`src/rtl/reg_bank_wb_if.sv`:
```
// Write and dump handshake bundle for the write-back register bank.
// The master drives requests; the slave (the bank) answers.
interface reg_bank_wb_if #(
  parameter int NREG = 16,
  parameter int W    = 16
);
  logic [NREG-1:0]   en_reg;
  logic [W-1:0]      wr_data;
  logic              wr_valid;
  logic              wr_ready;
  logic              wr_err;
  logic [NREG*W-1:0] reg_group;
  logic              dump_start;
  logic              dump_valid;
  logic              dump_ready;
  logic [3:0]        dump_idx;
  logic [W-1:0]      dump_data;
  logic              dump_busy;
  logic              dump_done;

  modport master (
    output en_reg, wr_data, wr_valid,
    output dump_start, dump_ready,
    input  wr_ready, wr_err, reg_group,
    input  dump_valid, dump_idx, dump_data,
    input  dump_busy, dump_done
  );

  modport slave (
    input  en_reg, wr_data, wr_valid,
    input  dump_start, dump_ready,
    output wr_ready, wr_err, reg_group,
    output dump_valid, dump_idx, dump_data,
    output dump_busy, dump_done
  );
endinterface

```
`src/rtl/reg_bank_wb.sv`:
```
// 16x16 write-back register bank with one-hot writes
// and a sequential debug dump that blocks writes while active.
module reg_bank_wb #(
  parameter int NREG = 16,
  parameter int W    = 16
) (
  input  logic         clk,
  input  logic         rst_n,
  reg_bank_wb_if.slave bus
);

  typedef enum logic [1:0] {
    IDLE = 2'd0,
    DUMP = 2'd1,
    DONE = 2'd2
  } state_e;

  state_e         state_q;
  logic [3:0]     cnt_q;
  logic [W-1:0]   regs_q [NREG];
  logic           wr_err_q;
  logic           done_q;

  logic           fire;
  logic           multi;
  logic           onehot;

  assign fire   = bus.wr_valid & (state_q == IDLE);
  // x & (x-1) clears the lowest set bit; non-zero means 2+ bits
  assign multi  = |(bus.en_reg & (bus.en_reg - 1'b1));
  assign onehot = (|bus.en_reg) & ~multi;

  always_ff @(posedge clk) begin
    if (!rst_n) begin
      state_q  <= IDLE;
      cnt_q    <= '0;
      wr_err_q <= 1'b0;
      done_q   <= 1'b0;
      for (int i = 0; i < NREG; i++)
        regs_q[i] <= '0;
    end else begin
      wr_err_q <= fire & multi;
      done_q   <= 1'b0;
      if (fire && onehot) begin
        for (int i = 0; i < NREG; i++)
          if (bus.en_reg[i])
            regs_q[i] <= bus.wr_data;
      end
      unique case (state_q)
        IDLE: begin
          if (bus.dump_start) begin
            state_q <= DUMP;
            cnt_q   <= '0;
          end
        end
        DUMP: begin
          if (bus.dump_ready) begin
            cnt_q <= cnt_q + 4'd1;
            if (cnt_q == 4'd15) begin
              state_q <= DONE;
              done_q  <= 1'b1;
            end
          end
        end
        DONE: begin
          state_q <= IDLE;
        end
        default: begin
          state_q <= IDLE;
        end
      endcase
    end
  end

  always_comb begin
    bus.reg_group = '0;
    for (int i = 0; i < NREG; i++)
      bus.reg_group[i*W +: W] = regs_q[i];
  end

  assign bus.wr_ready   = (state_q == IDLE);
  assign bus.wr_err     = wr_err_q;
  assign bus.dump_valid = (state_q == DUMP);
  assign bus.dump_busy  = (state_q != IDLE);
  assign bus.dump_done  = done_q;
  assign bus.dump_idx   = cnt_q;
  assign bus.dump_data  = (state_q == DUMP) ? regs_q[cnt_q] : '0;

endmodule

```
`src/flat_wrapper.sv`:
```
// flat-port wrapper written by rule: the top's interface ports become plain ports
module reg_bank_wb_flat 
#(
  parameter int NREG = 16,
  parameter int W    = 16
)
  (clk, rst_n, bus_en_reg, bus_wr_data, bus_wr_valid, bus_dump_start, bus_dump_ready, bus_wr_ready, bus_wr_err, bus_reg_group, bus_dump_valid, bus_dump_idx, bus_dump_data, bus_dump_busy, bus_dump_done);
  reg_bank_wb_if #(.NREG(NREG), .W(W)) bus_i ();
  input  logic clk;
  input  logic rst_n;
  input wire logic [$bits(bus_i.en_reg)-1:0] bus_en_reg;
  input wire logic [$bits(bus_i.wr_data)-1:0] bus_wr_data;
  input wire logic [$bits(bus_i.wr_valid)-1:0] bus_wr_valid;
  input wire logic [$bits(bus_i.dump_start)-1:0] bus_dump_start;
  input wire logic [$bits(bus_i.dump_ready)-1:0] bus_dump_ready;
  output wire logic [$bits(bus_i.wr_ready)-1:0] bus_wr_ready;
  output wire logic [$bits(bus_i.wr_err)-1:0] bus_wr_err;
  output wire logic [$bits(bus_i.reg_group)-1:0] bus_reg_group;
  output wire logic [$bits(bus_i.dump_valid)-1:0] bus_dump_valid;
  output wire logic [$bits(bus_i.dump_idx)-1:0] bus_dump_idx;
  output wire logic [$bits(bus_i.dump_data)-1:0] bus_dump_data;
  output wire logic [$bits(bus_i.dump_busy)-1:0] bus_dump_busy;
  output wire logic [$bits(bus_i.dump_done)-1:0] bus_dump_done;
  assign bus_i.en_reg = bus_en_reg;
  assign bus_i.wr_data = bus_wr_data;
  assign bus_i.wr_valid = bus_wr_valid;
  assign bus_i.dump_start = bus_dump_start;
  assign bus_i.dump_ready = bus_dump_ready;
  assign bus_wr_ready = bus_i.wr_ready;
  assign bus_wr_err = bus_i.wr_err;
  assign bus_reg_group = bus_i.reg_group;
  assign bus_dump_valid = bus_i.dump_valid;
  assign bus_dump_idx = bus_i.dump_idx;
  assign bus_dump_data = bus_i.dump_data;
  assign bus_dump_busy = bus_i.dump_busy;
  assign bus_dump_done = bus_i.dump_done;
  reg_bank_wb #(.NREG(NREG), .W(W)) u_core (.clk(clk), .rst_n(rst_n), .bus(bus_i));
endmodule
```
`config.mk`:
```
export PLATFORM = asap7
export DESIGN_NAME = reg_bank_wb_flat
export DESIGN_NICKNAME = d
export VERILOG_FILES = /design/src/rtl/reg_bank_wb_if.sv /design/src/rtl/reg_bank_wb.sv /design/src/flat_wrapper.sv
export SDC_FILE = /design/constraint.sdc
export NUM_CORES = 1
export LEC_CHECK = 0
export BUFFER_PORTS_ARGS = -buffer_cell BUFx4_ASAP7_75t_R
export CORE_ASPECT_RATIO = 2
export CORE_UTILIZATION = 42
export CORNER = TC
export CTS_BUF_LIST = BUFx8_ASAP7_75t_R
export DETAILED_ROUTE_END_ITERATION = 16
export PLACE_DENSITY = 0.75
export SKIP_CTS_REPAIR_TIMING = 1
export SYNTH_ARGS = -nofsm -noshare
export SYNTH_HDL_FRONTEND = slang
export SYNTH_SLANG_ARGS = --single-unit
```
`constraint.sdc`:
```
# times in ps, capacitances in fF
create_clock -name clk -period 460 [get_ports clk]
set_clock_uncertainty 10 [all_clocks]
set_input_delay 92 -clock clk [delete_from_list [all_inputs] [get_ports clk]]
set_output_delay 92 -clock clk [all_outputs]
set_load 10 [all_outputs]
```
==> results summary, run 1 <==
The flow ran to the end, but the final reports show violations. The final reports fail on negative setup slack. The final period demand of the worst path is 508 ps.

Walking the worst path, the cells encountered are BUFx12f, BUFx12f, NAND2x1, OA211x2, OR3x1, AND3x1, OA21x2, BUFx6f. The routed design has 6.87 mm of wire. The number of DRC markers after the initial detailed-route iteration is 419. The count of endpoints failing hold in the final timing report came out at 0. The startpoint identified for the worst hold timing path is bus_dump_start. The worst-margin pin slew came out at 191 ps. The endpoint of the lowest-slack register-to-register path is u_core.regs_q[7][6]. The count of warnings emitted by yosys came out at 1.

The highest fanout seen on the critical path is 10. After the last flow step, the layout net total stands at 2109. The share of the clock period used by the worst path is 110%.

The routed length on M2 came out at 2.20 mm. The routability congestion estimate is 0.600. The detailed router placed 18300 vias in this run. Global routing used 12.9% of the available tracks across all layers.

The unique cell type count in the Yosys netlist came out at 30. The via count of the first global-routing pass is 16300. Measured in cells, the most critical reg-to-reg path has a length of 6. The setup slack of the most critical reg-to-reg path is 121 ps.

The worst hold path belongs to the class in2reg. At the end of the flow the core is filled with cells to 51.5%. The type of the worst setup path is reg2out.

The startpoint type of the worst setup path is a flip-flop. The cell row count came out at 117. The die extent in y is 33.7 um. STA classifies the critical path endpoint as an output pin.

In the routed layout, each cell is associated on average with a via count of 7.88. In this design, the stage delay of the slowest critical-path cell is 85 ps. The count of mapped cells out of synthesis came out at 1781. The mean instance size in the synthesized netlist is 0.119 um2. Setup repair after global routing could not meet its margin everywhere. STA puts the critical path data required time at 358 ps. Detailed placement ended at an HPWL of 5.03 mm. Synthesis inferred 268 register bits. The worst slew margin relative to its limit came out at 40.3%. The overall overflow remaining after global route is 0.

The beginning of the worst register-to-register path is u_core.state_q[0]. The routed design uses 813 um of M4 wire. The number of buffers on the longest clock path is 3.

The slowest stage of the critical path belongs to the cell DFFHQNx3_ASAP7_75t_R. IR analysis of the VDD net gives a maximum drop of 0.00278 V. The tree built by TritonCTS fans out to 268 sinks. For this run, design rule violations remaining after detail routing come to 0. In this run the power density over the cells is 5140 nW/um2. The clock-pin slew on the worst setup and hold paths came out at 17 ps. The buffers plus inverters on the worst setup path came out at 3. The worst hold path stage count came out at 3.

Summed over all failing endpoints, the final setup total negative slack is -645 ps. The tool flagged a number of max-cap violations equal to 0. The number of nets with antenna violations after detailed routing is 0. The dominant cell type by count on the critical path is BUFx12f_ASAP7_75t_R. CTS placed an instance of BUFx8_ASAP7_75t_R at the clock tree root. After synthesis the cells add up to 212 um2. The total leakage power came out at 321 nW.

The signed area change from the synthesized netlist to the final layout is 21.7%. The I/O pin count is 318. The die is 17.9 um wide. The total power draw is 1.33 mW.

The net count after synthesis is 1818. The total length of routed M3 wires came out at 3.51 mm. The total CTS buffers is 29. The count of final max-slew check failures came out at 0.

The setup slack after placement is -17.1 ps. The die covers 603 um2. The signal arrival time at the worst endpoint came out at 406 ps.

Before antenna repair, the detailed router went through 4 iterations. For this run, the top clock speed supported by timing is 1970 MHz. The wire length of the first global-routing pass came out at 9.71 mm.

The repair_antennas step left the layout with diodes totalling 0. The starting density of the core came out at 42.3%. The clock latency at the later pin of the worst-skew pair came out at 87 ps. On the critical path the largest part of the delay comes from flip-flops. Setup violations remaining at the end of the flow were counted as 16.

The total number of H-tree levels came out at 1. The area of the core is 500 um2. Input and output buffers added on the ports amount to 317. The TritonCTS clock tree is built. The largest net degree at the start of global routing came out at 84.

Summing the sequential cell areas from Yosys gives 36.9% of the chip area. Dividing the detail-routed wire length by the instance count gives 2.96 um. The slack of the critical path is -47.9 ps. The fraction of final layout cells with drive strength greater than 1 came out at 49.3%.
[worst reg2reg max path, stage delays in order, from the launching register on]
cell and delay, ps:
DFFHQNx1_ASAP7_75t_R 73, AND3x1_ASAP7_75t_R 47, OAI21x1_ASAP7_75t_R 38, OR3x1_ASAP7_75t_R 66
BUFx3_ASAP7_75t_R 39, OA211x2_ASAP7_75t_R 33, AO21x2_ASAP7_75t_R 27
[kinds of logic (layout without fill, tap and decap cells)]
kind of cell | count (synthesis) | after routing | share of synthesized area (%)
buffers and inverters | 438 | 745 | 12.7
XOR/XNOR | 2 | 2 | 0.152
adder cells (fa/ha/maj) | 2 | 2 | 0.124
flip-flops | 268 | 268 | 36.9
AND/OR/NAND/NOR | 487 | 487 | 20.7
AO/OA/AOI/OAI | 584 | 584 | 29.5
[state kept, by name, indices dropped and copies added (netlist names), named ones only]
signal	flops
u_core.regs_q	256
u_core.bus.dump_idx	4
u_core.state_q	2
u_core.bus.dump_done	1
u_core.bus.wr_err	1
[layout by cell type (no fill, tap or decap), drive strengths merged]
cell type,count
OR2,3
XNOR2,2
AO222,1
AOI211,1
AND2,100
OA22,1
AND3,40
OA21,88
DFFHQN,268
MAJ,2
BUF,456
AO22,1
OAI21,5
NOR2,75
OA211,291
NAND2,144
AO21,195
OR4,3
OR5,6
AND4,33
OR3,77
AND5,5
INV,289
AOI22,1
NOR3,1
[per-layer routing]
layer	vias up	global-route usage, %	part of all wire (%)
M1	6608	-	-
M2	9905	26.5	32
M3	1568	27.8	51
M4	215	3.57	12
M5	2	4.69	5.0
M6	2	0	0
M7	-	0	0.058
[report_power, final]
| group | internal (mW) | switching, mW | total [mW] |
|---|---|---|---|
| registers | 0.694 | 0.00241 | 0.696 |
| logic | 0.0635 | 0.0928 | 0.157 |
| clock network | 0.228 | 0.244 | 0.472 |
| total | 0.985 | 0.339 | 1.33 |
[how the worst max path moves through the flow]
stage | start | to | slack [ps] | depth (start not counted)
final | flip-flop | bus_dump_data[8] | -48 | 8
after floorplan | bus_en_reg[4] | u_core.regs_q[0][5] | 0.8 | 11
after CTS | flip-flop | bus_dump_data[7] | -71 | 7
after global placement | bus_en_reg[4] | u_core.regs_q[5][7] | -13 | 10
after detailed placement | bus_en_reg[4] | u_core.regs_q[1][9] | -17 | 10
after global routing | flip-flop | bus_dump_data[5] | -52 | 8
[synthesized netlist by cell type]
cell type	number	area, um2
OA211x2_ASAP7_75t_R	291	33.9
INVx1_ASAP7_75t_R	272	11.9
DFFHQNx1_ASAP7_75t_R	268	78.1
NAND2x1_ASAP7_75t_R	144	12.6
BUFx2_ASAP7_75t_R	141	10.3
AO21x1_ASAP7_75t_R	126	11.0
AND2x2_ASAP7_75t_R	100	8.75
OA21x2_ASAP7_75t_R	88	8.98
OR3x1_ASAP7_75t_R	77	6.74
NOR2x1_ASAP7_75t_R	72	6.30
AO21x2_ASAP7_75t_R	69	7.04
AND3x1_ASAP7_75t_R	40	3.50
AND4x1_ASAP7_75t_R	33	3.37
BUFx6f_ASAP7_75t_R	15	2.19
BUFx12f_ASAP7_75t_R	9	2.36
OR5x1_ASAP7_75t_R	6	0.700
AND5x1_ASAP7_75t_R	5	0.583
OAI21x1_ASAP7_75t_R	5	0.583
NOR2x2_ASAP7_75t_R	3	0.437
OR2x2_ASAP7_75t_R	3	0.262
OR4x1_ASAP7_75t_R	3	0.306
MAJx2_ASAP7_75t_R	2	0.262
XNOR2x2_ASAP7_75t_R	2	0.321
AO222x2_ASAP7_75t_R	1	0.175
AO22x2_ASAP7_75t_R	1	0.146
AOI211x1_ASAP7_75t_R	1	0.175
AOI22x1_ASAP7_75t_R	1	0.146
BUFx3_ASAP7_75t_R	1	0.0875
NOR3x1_ASAP7_75t_R	1	0.160
OA22x2_ASAP7_75t_R	1	0.146
[layout make-up]
type | instances | area [um2]
Fill cell | 2541 | 242
Multi-Input combinational cell | 1075 | 107
Sequential cell | 268 | 78.2
Timing Repair Buffer | 426 | 47.7
Inverter | 272 | 11.9
Tap cell | 234 | 6.82
Clock buffer | 30 | 5.25
Clock inverter | 17 | 0.816
[through the flow]
step | area, um2 | instances | hold WS, ps
after global routing | 258 | 2322 | 24.2
after floorplan | 212 | 1781 | 64.2
final | 258 | 2322 | 31.5
after CTS | 253 | 2306 | 26.2
after detailed placement | 247 | 2259 | 66.1
after global placement | 247 | 2259 | 65.6
Power figures use the tool's default switching activity.
==> run 2, diff against run 1 <==
Settings changed: CTS_BUF_LIST BUFx8_ASAP7_75t_R to BUFx16f_ASAP7_75t_R, SLEW_MARGIN from default to 30.
==> results summary, run 2 (synthesis gave the netlist of run 1 again) <==
The startpoint type of the worst setup path is a flip-flop. The count of fill cells added during filler insertion came out at 2503 (-1.5%). TritonCTS built the clock tree. The count of final max-slew check failures was 0 (unchanged). The reported max-cap violation count was 0 (unchanged). The via count of the first global-routing pass came out at 16200 (-0.91%). The tree is rooted in a BUFx16f_ASAP7_75t_R. The checks that failed: negative setup slack.

The cell row count was 117 (unchanged). The total track usage is 12.8% (-0.050 points). The share of the clock period used by the worst path came out at 107% (-3.6 points).

The setup TNS came to -399 ps (+246 ps). The number of buffers on the longest clock path is 3 (unchanged). The worst-margin pin slew came out at 190 ps (-0.927 ps). The total power divided by cell area came out at 5140 nW/um2 (-0.10%).

The average via count per standard cell is 7.94 (+0.81%). The number of DRC markers after the initial detailed-route iteration came to 455 (+8.6%). The total power draw is 1.34 mW (+1.5%). The switching power share of the total came to 25.7% (+0.052 points). Counting flops per register, the top entry is u_core.regs_q. The flip-flop count of the largest register, all copies and words added is 256 (unchanged). The count of endpoints failing hold in the final timing report is 0 (unchanged). The via count of the routed design came out at 18400 (+0.81%). The clock-pin slew on the worst setup and hold paths came out at 21 ps (+5 ps). The DRC violations left is 0 (unchanged). The slack of the critical path is -31.1 ps (+16.8 ps). The wire length of the first global-routing pass was 9.66 mm (-0.45%). The worst setup path is captured at an output pin. The number of nets with antenna violations after detailed routing is 0 (unchanged).

The total leakage power is 334 nW (+3.8%). The share of total power in the clock network came to 35.5% (about the same). Leaving out fill and tap cells, the most frequent cells in the layout are 301 x BUFx4_ASAP7_75t_R, 291 x OA211x2_ASAP7_75t_R, 274 x INVx1_ASAP7_75t_R. The library cell used most frequently in the layout, excluding fill and tap cells, is BUFx4_ASAP7_75t_R. The worst slew margin relative to its limit is 40.6% (+0.29 points). The highest fanout seen on the critical path came out at 10 (unchanged). The share of power burned in combinational logic came out at 13.0% (+1.2 points). The routability congestion estimate is 0.600 (unchanged). The number of sinks on the clock net is 268 (unchanged). The count of port buffers added during placement is 317 (unchanged). The switching power summed over all nets is 0.345 mW (+1.7%).

The count of TritonRoute iterations in the first routing pass came to 4 (unchanged). The min-delay analysis places its worst path in the category in2reg. Compared with the post-synthesis result, the final layout area differs by 23.7%. The starting density of the core came out at 42.3% (unchanged).

The chip width is 17.9 um (unchanged). The total of endpoints with negative setup slack in the final report is 16 (unchanged). The fraction of final layout cells with drive strength greater than 1 is 49.7% (+0.38 points). The I/O pin count is 318 (unchanged). The overall overflow remaining after global route is 0 (unchanged). The critical path required time came out at 358 ps (about the same).

The largest net degree at the start of global routing is 84 (unchanged). The startpoint identified for the worst register-to-register timing path is u_core.state_q[0]. The die extent in y came to 33.7 um (unchanged). The count of cells along the worst register-to-register path is 6 (unchanged). The final period demand of the worst path came out at 491 ps (-16.8 ps).

The signal arrival time at the worst endpoint was 389 ps (-17 ps). The setup slack of the most critical reg-to-reg path came out at 122 ps (about the same). The total number of H-tree levels came out at 1 (unchanged). The average wire per standard cell is 3.02 um (+2.2%). The full die area came to 603 um2 (unchanged).

The clock latency at the later pin of the worst-skew pair came to 71 ps (-15 ps). The total CTS buffers is 14 (-52%). The maximum resistive drop on vdd is 0.00437 V (+57%). The area of the core came out at 500 um2 (unchanged). The flow ran to the end, but the final reports show violations. The total detailed-routing wirelength is 7.02 mm (+2.2%). The HPWL after detailed placement is 5.03 mm (unchanged). Setup repair after global routing could not meet its margin everywhere. The final net count is 2117 (+0.38%). In this run the critical register-to-register path is captured at u_core.regs_q[2][15]. The worst setup path is of the reg2out kind. The startpoint identified for the worst hold timing path is bus_dump_start. The count of antenna diodes in the layout is 0 (unchanged).

The worst hold path stage count was 3 (unchanged). The internal power summed over all cells is 0.999 mW (+1.4%). The peak clock frequency supported by timing is 2040 MHz (+3.4%).

The part of the total power dissipated in sequential elements is 51.5% (-1.1 points).
## run 2: changes by cell type in the layout (fill, tap and decap cells not counted), sizes merged
cell / previous run / this run
BUF: 456 / 464
INV: 289 / 281
## run 2: how the worst max path moves through the flow
| stage | startpoint | slack, ps | cells past startpoint | endpoint |
|---|---|---|---|---|
| 2_1_floorplan | bus_en_reg[4] | 0.8 | 11 | u_core.regs_q[0][5] |
| 3_3_place_gp | bus_en_reg[4] | -13 | 10 | u_core.regs_q[5][7] |
| 3_5_place_dp | bus_en_reg[4] | -17 | 10 | u_core.regs_q[1][9] |
| 4_1_cts | flip-flop | -56 | 7 | bus_dump_data[7] |
| 5_1_grt | flip-flop | -40 | 10 | bus_dump_data[7] |
| 6_report | flip-flop | -31 | 9 | bus_dump_data[8] |
## run 2: layout make-up
class | count | area [um2] | share of cell area, %
flip-flops and latches | 268 | 78.2 | 29.9
clock inverters | 9 | 0.539 | 0.206
inverters | 272 | 11.9 | 4.55
multi-input cells | 1075 | 107 | 40.8
well taps | 234 | 6.82 | 2.61
repair buffers | 449 | 52.6 | 20.1
clock buffers | 15 | 4.81 | 1.84
## run 2: critical path, stage by stage, from the launching register on
cell and delay, ps:
DFFHQNx3_ASAP7_75t_R 78, BUFx16f_ASAP7_75t_R 30, BUFx12f_ASAP7_75t_R 20, BUFx6f_ASAP7_75t_R 21, BUFx12f_ASAP7_75t_R 19, OA211x2_ASAP7_75t_R 31, OR3x1_ASAP7_75t_R 33, AND3x1_ASAP7_75t_R 26
OA21x2_ASAP7_75t_R 29, BUFx6f_ASAP7_75t_R 23
## run 2: power by group through the flow
stage	logic, mW	clock network, mW	registers [mW]
after floorplan	0.103	0	0.718
after global placement	0.138	0	0.720
after detailed placement	0.139	0	0.720
after CTS	0.140	0.476	0.696
after global routing	0.180	0.494	0.692
final	0.175	0.477	0.692
## run 2: stage by stage
| step | setup WS, ps | util (%) | hold WS (ps) | cells | instance area [um2] |
|---|---|---|---|---|---|
| after global routing | -39.6 | 52.3 | 43.4 | 2322 | 262 |
| after detailed placement | -17.1 | 49.4 | 66.1 | 2259 | 247 |
| after global placement | -13.3 | 49.4 | 65.6 | 2259 | 247 |
| after CTS | -55.7 | 50.5 | 42.1 | 2283 | 252 |
| final | -31.1 | 52.3 | 48.9 | 2322 | 262 |
| after floorplan | 0.802 | - | 64.2 | 1781 | 212 |
## run 2: layer usage
| layer | global-route usage (%) | up-vias | wire [um] |
|---|---|---|---|
| M7 | 0 | - | 0 |
| M3 | 27.6 | 1641 | 3590 |
| M4 | 3.64 | 221 | 869 |
| M1 | - | 6616 | - |
| M2 | 26.4 | 9970 | 2200 |
| M6 | 0 | 0 | 0 |
| M5 | 4.65 | 0 | 364 |
==> run 3, diff against run 2 <==
Settings changed: ABC_AREA from default to 1.
==> results summary, run 3 <==
The type of the worst setup path is reg2out. The signed area change from the synthesized netlist to the final layout came out at 20.4%. The M4 demand-to-capacity share in global routing came out at 2.74% (-0.90 points). The total leakage power came to 291 nW (-13%). The routed length on M4 came out at 813 um (-6.4%). The portion of the post-synthesis area used by sequential elements came out at 35.4% (-1.5 points). The count of antenna diodes in the layout was 0 (unchanged). Leaving out fill and tap cells, the most frequent cell in the layout is AO21x1_ASAP7_75t_R. The worst setup path is launched from a flip-flop. The maximum resistive drop on vdd came out at 0.00401 V (-8.1%). The largest register by flop count is u_core.regs_q.

The HPWL after detailed placement is 4.93 mm (-1.9%). The checks that failed: negative setup slack. The count of endpoints failing hold in the final timing report is 0 (unchanged). The count of mapped cells out of synthesis was 1722 (-3.3%).

The highest fanout seen on the critical path came to 55 (+45). The routability congestion estimate came to 0.592 (-1.3%). The total number of H-tree levels came to 1 (unchanged). The unique cell type count in the Yosys netlist is 25 (-17%). The run finished, with violations left.

The total of flip-flops plus latches after synthesis is 268 (unchanged). The fraction of synthesis flops using an asynchronous set or reset pin was 0% (unchanged). The reported max-cap violation count is 0 (unchanged). The peak clock frequency supported by timing is 2040 MHz (+0.19%). The number of DRC markers after the initial detailed-route iteration came to 331 (-27%). The slack of the critical path is -30.2 ps (+0.917 ps). The area of the core is 519 um2 (+3.8%). The end point of the most critical hold path is u_core.regs_q[1][6]. STA classifies the critical path endpoint as an output pin. The global-route M2 utilization was 26.9% (+0.49 points). The count of port buffers added during placement is 317 (unchanged). The overall overflow remaining after global route was 0 (unchanged).

In this run the clock root is driven by a BUFx16f_ASAP7_75t_R. The starting density of the core is 42.6% (+0.22 points). The clock-pin slew on the worst setup and hold paths came to 17 ps (-4 ps). The internal power summed over all cells came out at 0.992 mW (-0.69%). The signal arrival time at the worst endpoint is 388 ps (about the same). The via count of the first global-routing pass came out at 15500 (-3.9%).

The share of the synthesized area in the top cell type came out at 35.4% (-1.5 points). The total of endpoints with negative setup slack in the final report is 14 (-2). The count of TritonRoute iterations in the first routing pass is 4 (unchanged). The cell row count was 119 (+1.7%). TritonCTS built the clock tree. The part of the total power dissipated in sequential elements came out at 50.7% (-0.8 points). The number of standard cells in the layout, taps in and fillers out is 2231 (-3.9%). The top cell types in the final layout, fill and taps aside, are 321 x AO21x1_ASAP7_75t_R, 302 x INVx1_ASAP7_75t_R, 301 x BUFx4_ASAP7_75t_R. The biggest area contributor in the post-synthesis netlist is DFFHQNx1_ASAP7_75t_R. The fraction of final layout cells with drive strength greater than 1 came to 25.0% (-25 points). The I/O pin count is 318 (unchanged).

The DRC violations left came out at 0 (unchanged). The routed length on M2 is 2.26 mm (+2.7%). The average wire per standard cell came to 3.03 um (+0.22%). The worst hold path begins at u_core.regs_q[1][6]. The share of the clock period used by the worst path is 107% (-0.20 points). The share of total power in the clock network came out at 34.9% (-0.6 points). The setup slack of the most critical reg-to-reg path is 131 ps (+8 ps). The share of power burned in combinational logic was 14.4% (+1.4 points).

The clock latency at the later pin of the worst-skew pair is 68 ps (-4 ps). Yosys attributes the largest share of cell area to DFFHQNx1_ASAP7_75t_R 35%, NAND3x1_ASAP7_75t_R 19%, OAI21x1_ASAP7_75t_R 15%. The count of final max-slew check failures is 0 (unchanged). The worst slack on hold paths came out at 41.7 ps (-7.16 ps). The via count of the routed design is 17100 (-7.3%). The average via count per standard cell is 7.66 (-3.6%).

The switching power summed over all nets is 0.375 mW (+8.7%). The number of placed instances with taps included was 2184 (-3.3%). The critical path required time is 358 ps (about the same). The number of sinks on the clock net is 268 (unchanged). The total track usage is 12.2% (-0.68 points). The M3 track demand over resource was 26.4% (-1.3 points). Sorting the synthesized cells by how often they occur yields 324 x AO21x1_ASAP7_75t_R, 302 x INVx1_ASAP7_75t_R, 283 x OAI21x1_ASAP7_75t_R.

The total detailed-routing wirelength is 6.76 mm (-3.7%). The largest net degree at the start of global routing came to 129 (+54%). The tightest min-delay check is of the reg2reg type. The number of buffers on the longest clock path came out at 3 (unchanged). The switching power share of the total came out at 27.4% (+1.8 points). The worst-margin pin slew is 150 ps (-40.2 ps). In this run the critical register-to-register path is captured at u_core.regs_q[7][9]. The worst hold path stage count was 1 (-2).

The number of nets with antenna violations after detailed routing came out at 0 (unchanged). The net count after synthesis came out at 1759 (-3.2%). The flip-flop count of the largest register, all copies and words added is 256 (unchanged).

The chip width came to 18.2 um (+1.9%). Among all cell types in the netlist, the one instantiated most often is AO21x1_ASAP7_75t_R. The count of warnings emitted by yosys is 1 (unchanged). The die extent in y is 34.4 um (+2.0%). The total power divided by cell area came to 5150 nW/um2 (+0.14%). The worst slew margin relative to its limit came to 53.2% (+13 points). The post-synthesis instance area is 221 um2 (+4.3%). In this run the most used layer during global routing was M2. Setup repair after global routing could not meet its margin everywhere.

The total length of routed M3 wires is 3.45 mm (-3.8%). In the synthesized netlist the dominant register cell turns out to be DFFHQNx1_ASAP7_75t_R. The startpoint identified for the worst register-to-register timing path is u_core.state_q[0].

The total CTS buffers is 15 (+1). The final period demand of the worst path came out at 490 ps (-0.917 ps). The final net count came out at 2024 (-4.4%). The count of cells along the worst register-to-register path is 8 (+2).

The mean instance size in the synthesized netlist came out at 0.128 um2 (+7.9%). The full die area came out at 627 um2 (+3.9%). The wire length of the first global-routing pass is 9.43 mm (-2.4%).
==> run 3: changes by cell type in the layout (fill, tap and decap cells not counted), sizes merged, moves of 53 or more <==
| cell | before | now |
|---|---|---|
| OA211 | 291 | 2 |
| AO21 | 195 | 324 |
| OR3 | 77 | 1 |
| NAND2 | 144 | 16 |
| NAND3 | 0 | 261 |
| AND2 | 100 | 30 |
| OAI21 | 5 | 283 |
| NOR2 | 75 | 19 |
| OA21 | 88 | 30 |
| BUF | 464 | 411 |
==> run 3: metrics by stage <==
step	setup TNS, ps	util [%]	power (mW)	cell area, um2	setup slack, ps
final	-255	51.2	1.37	266	-30.2
after global placement	0	49.1	0.891	254	28.2
after CTS	-534	50.1	1.35	260	-45.9
after global routing	-494	51.2	1.39	266	-45.4
after detailed placement	0	49.1	0.893	254	24.5
after floorplan	0	-	0.859	221	59.4
==> run 3: final cells by class <==
| class | count | area [um2] |
|---|---|---|
| tap | 238 | 6.94 |
| timing repair inverter | 1 | 0.117 |
| timing repair buffer | 396 | 44.5 |
| sequential | 268 | 78.2 |
| fill | 2610 | 253 |
| clock buffer | 15 | 4.81 |
| clock inverter | 8 | 0.539 |
| multi-input combinational | 1002 | 117 |
| inverter | 303 | 13.5 |
==> run 3: power groups by stage <==
stage / combinational (mW) / clock, mW / sequential [mW]
global route: 0.202 / 0.495 / 0.691
finish: 0.197 / 0.478 / 0.693
floorplan: 0.142 / 0 / 0.717
detailed placement: 0.175 / 0 / 0.718
CTS: 0.175 / 0.478 / 0.694
global placement: 0.174 / 0 / 0.718
==> run 3: cell families (layout without fill, tap and decap cells) <==
logic type,after synthesis,in the layout,share of synthesized area [%]
compound gates,663,663,30.6
buf+inv,452,723,11.5
simple gates,339,339,22.5
flops,268,268,35.4
==> run 3: critical path: stages, from the launching register on <==
cell and delay (ps):
DFFHQNx2_ASAP7_75t_R 65, INVx2_ASAP7_75t_R 12, BUFx8_ASAP7_75t_R 36, AO21x1_ASAP7_75t_R 42, AO21x1_ASAP7_75t_R 23, AO21x1_ASAP7_75t_R 24, AO21x1_ASAP7_75t_R 26, AOI21x1_ASAP7_75t_R 19
BUFx6f_ASAP7_75t_R 30
==> run 3: how the worst max path moves through the flow <==
stage                      start                     to  slack [ps]  cells past startpoint
3_3_place_gp       bus_en_reg[0]  u_core.regs_q[12][13]          28                     12
4_1_cts                flip-flop      bus_dump_data[11]         -46                      7
2_1_floorplan  u_core.state_q[1]      bus_dump_data[10]          59                      5
6_report               flip-flop      bus_dump_data[13]         -30                      8
5_1_grt                flip-flop      bus_dump_data[13]         -45                      8
3_5_place_dp       bus_en_reg[0]   u_core.regs_q[12][8]          24                     12
==> run 3: metal layers <==
| layer | up-vias | share of wire, % |
|---|---|---|
| M7 | - | 0 |
| M6 | 0 | 0 |
| M5 | 0 | 3.5 |
| M4 | 182 | 12 |
| M3 | 1423 | 51 |
| M2 | 9302 | 33 |
| M1 | 6188 | - |
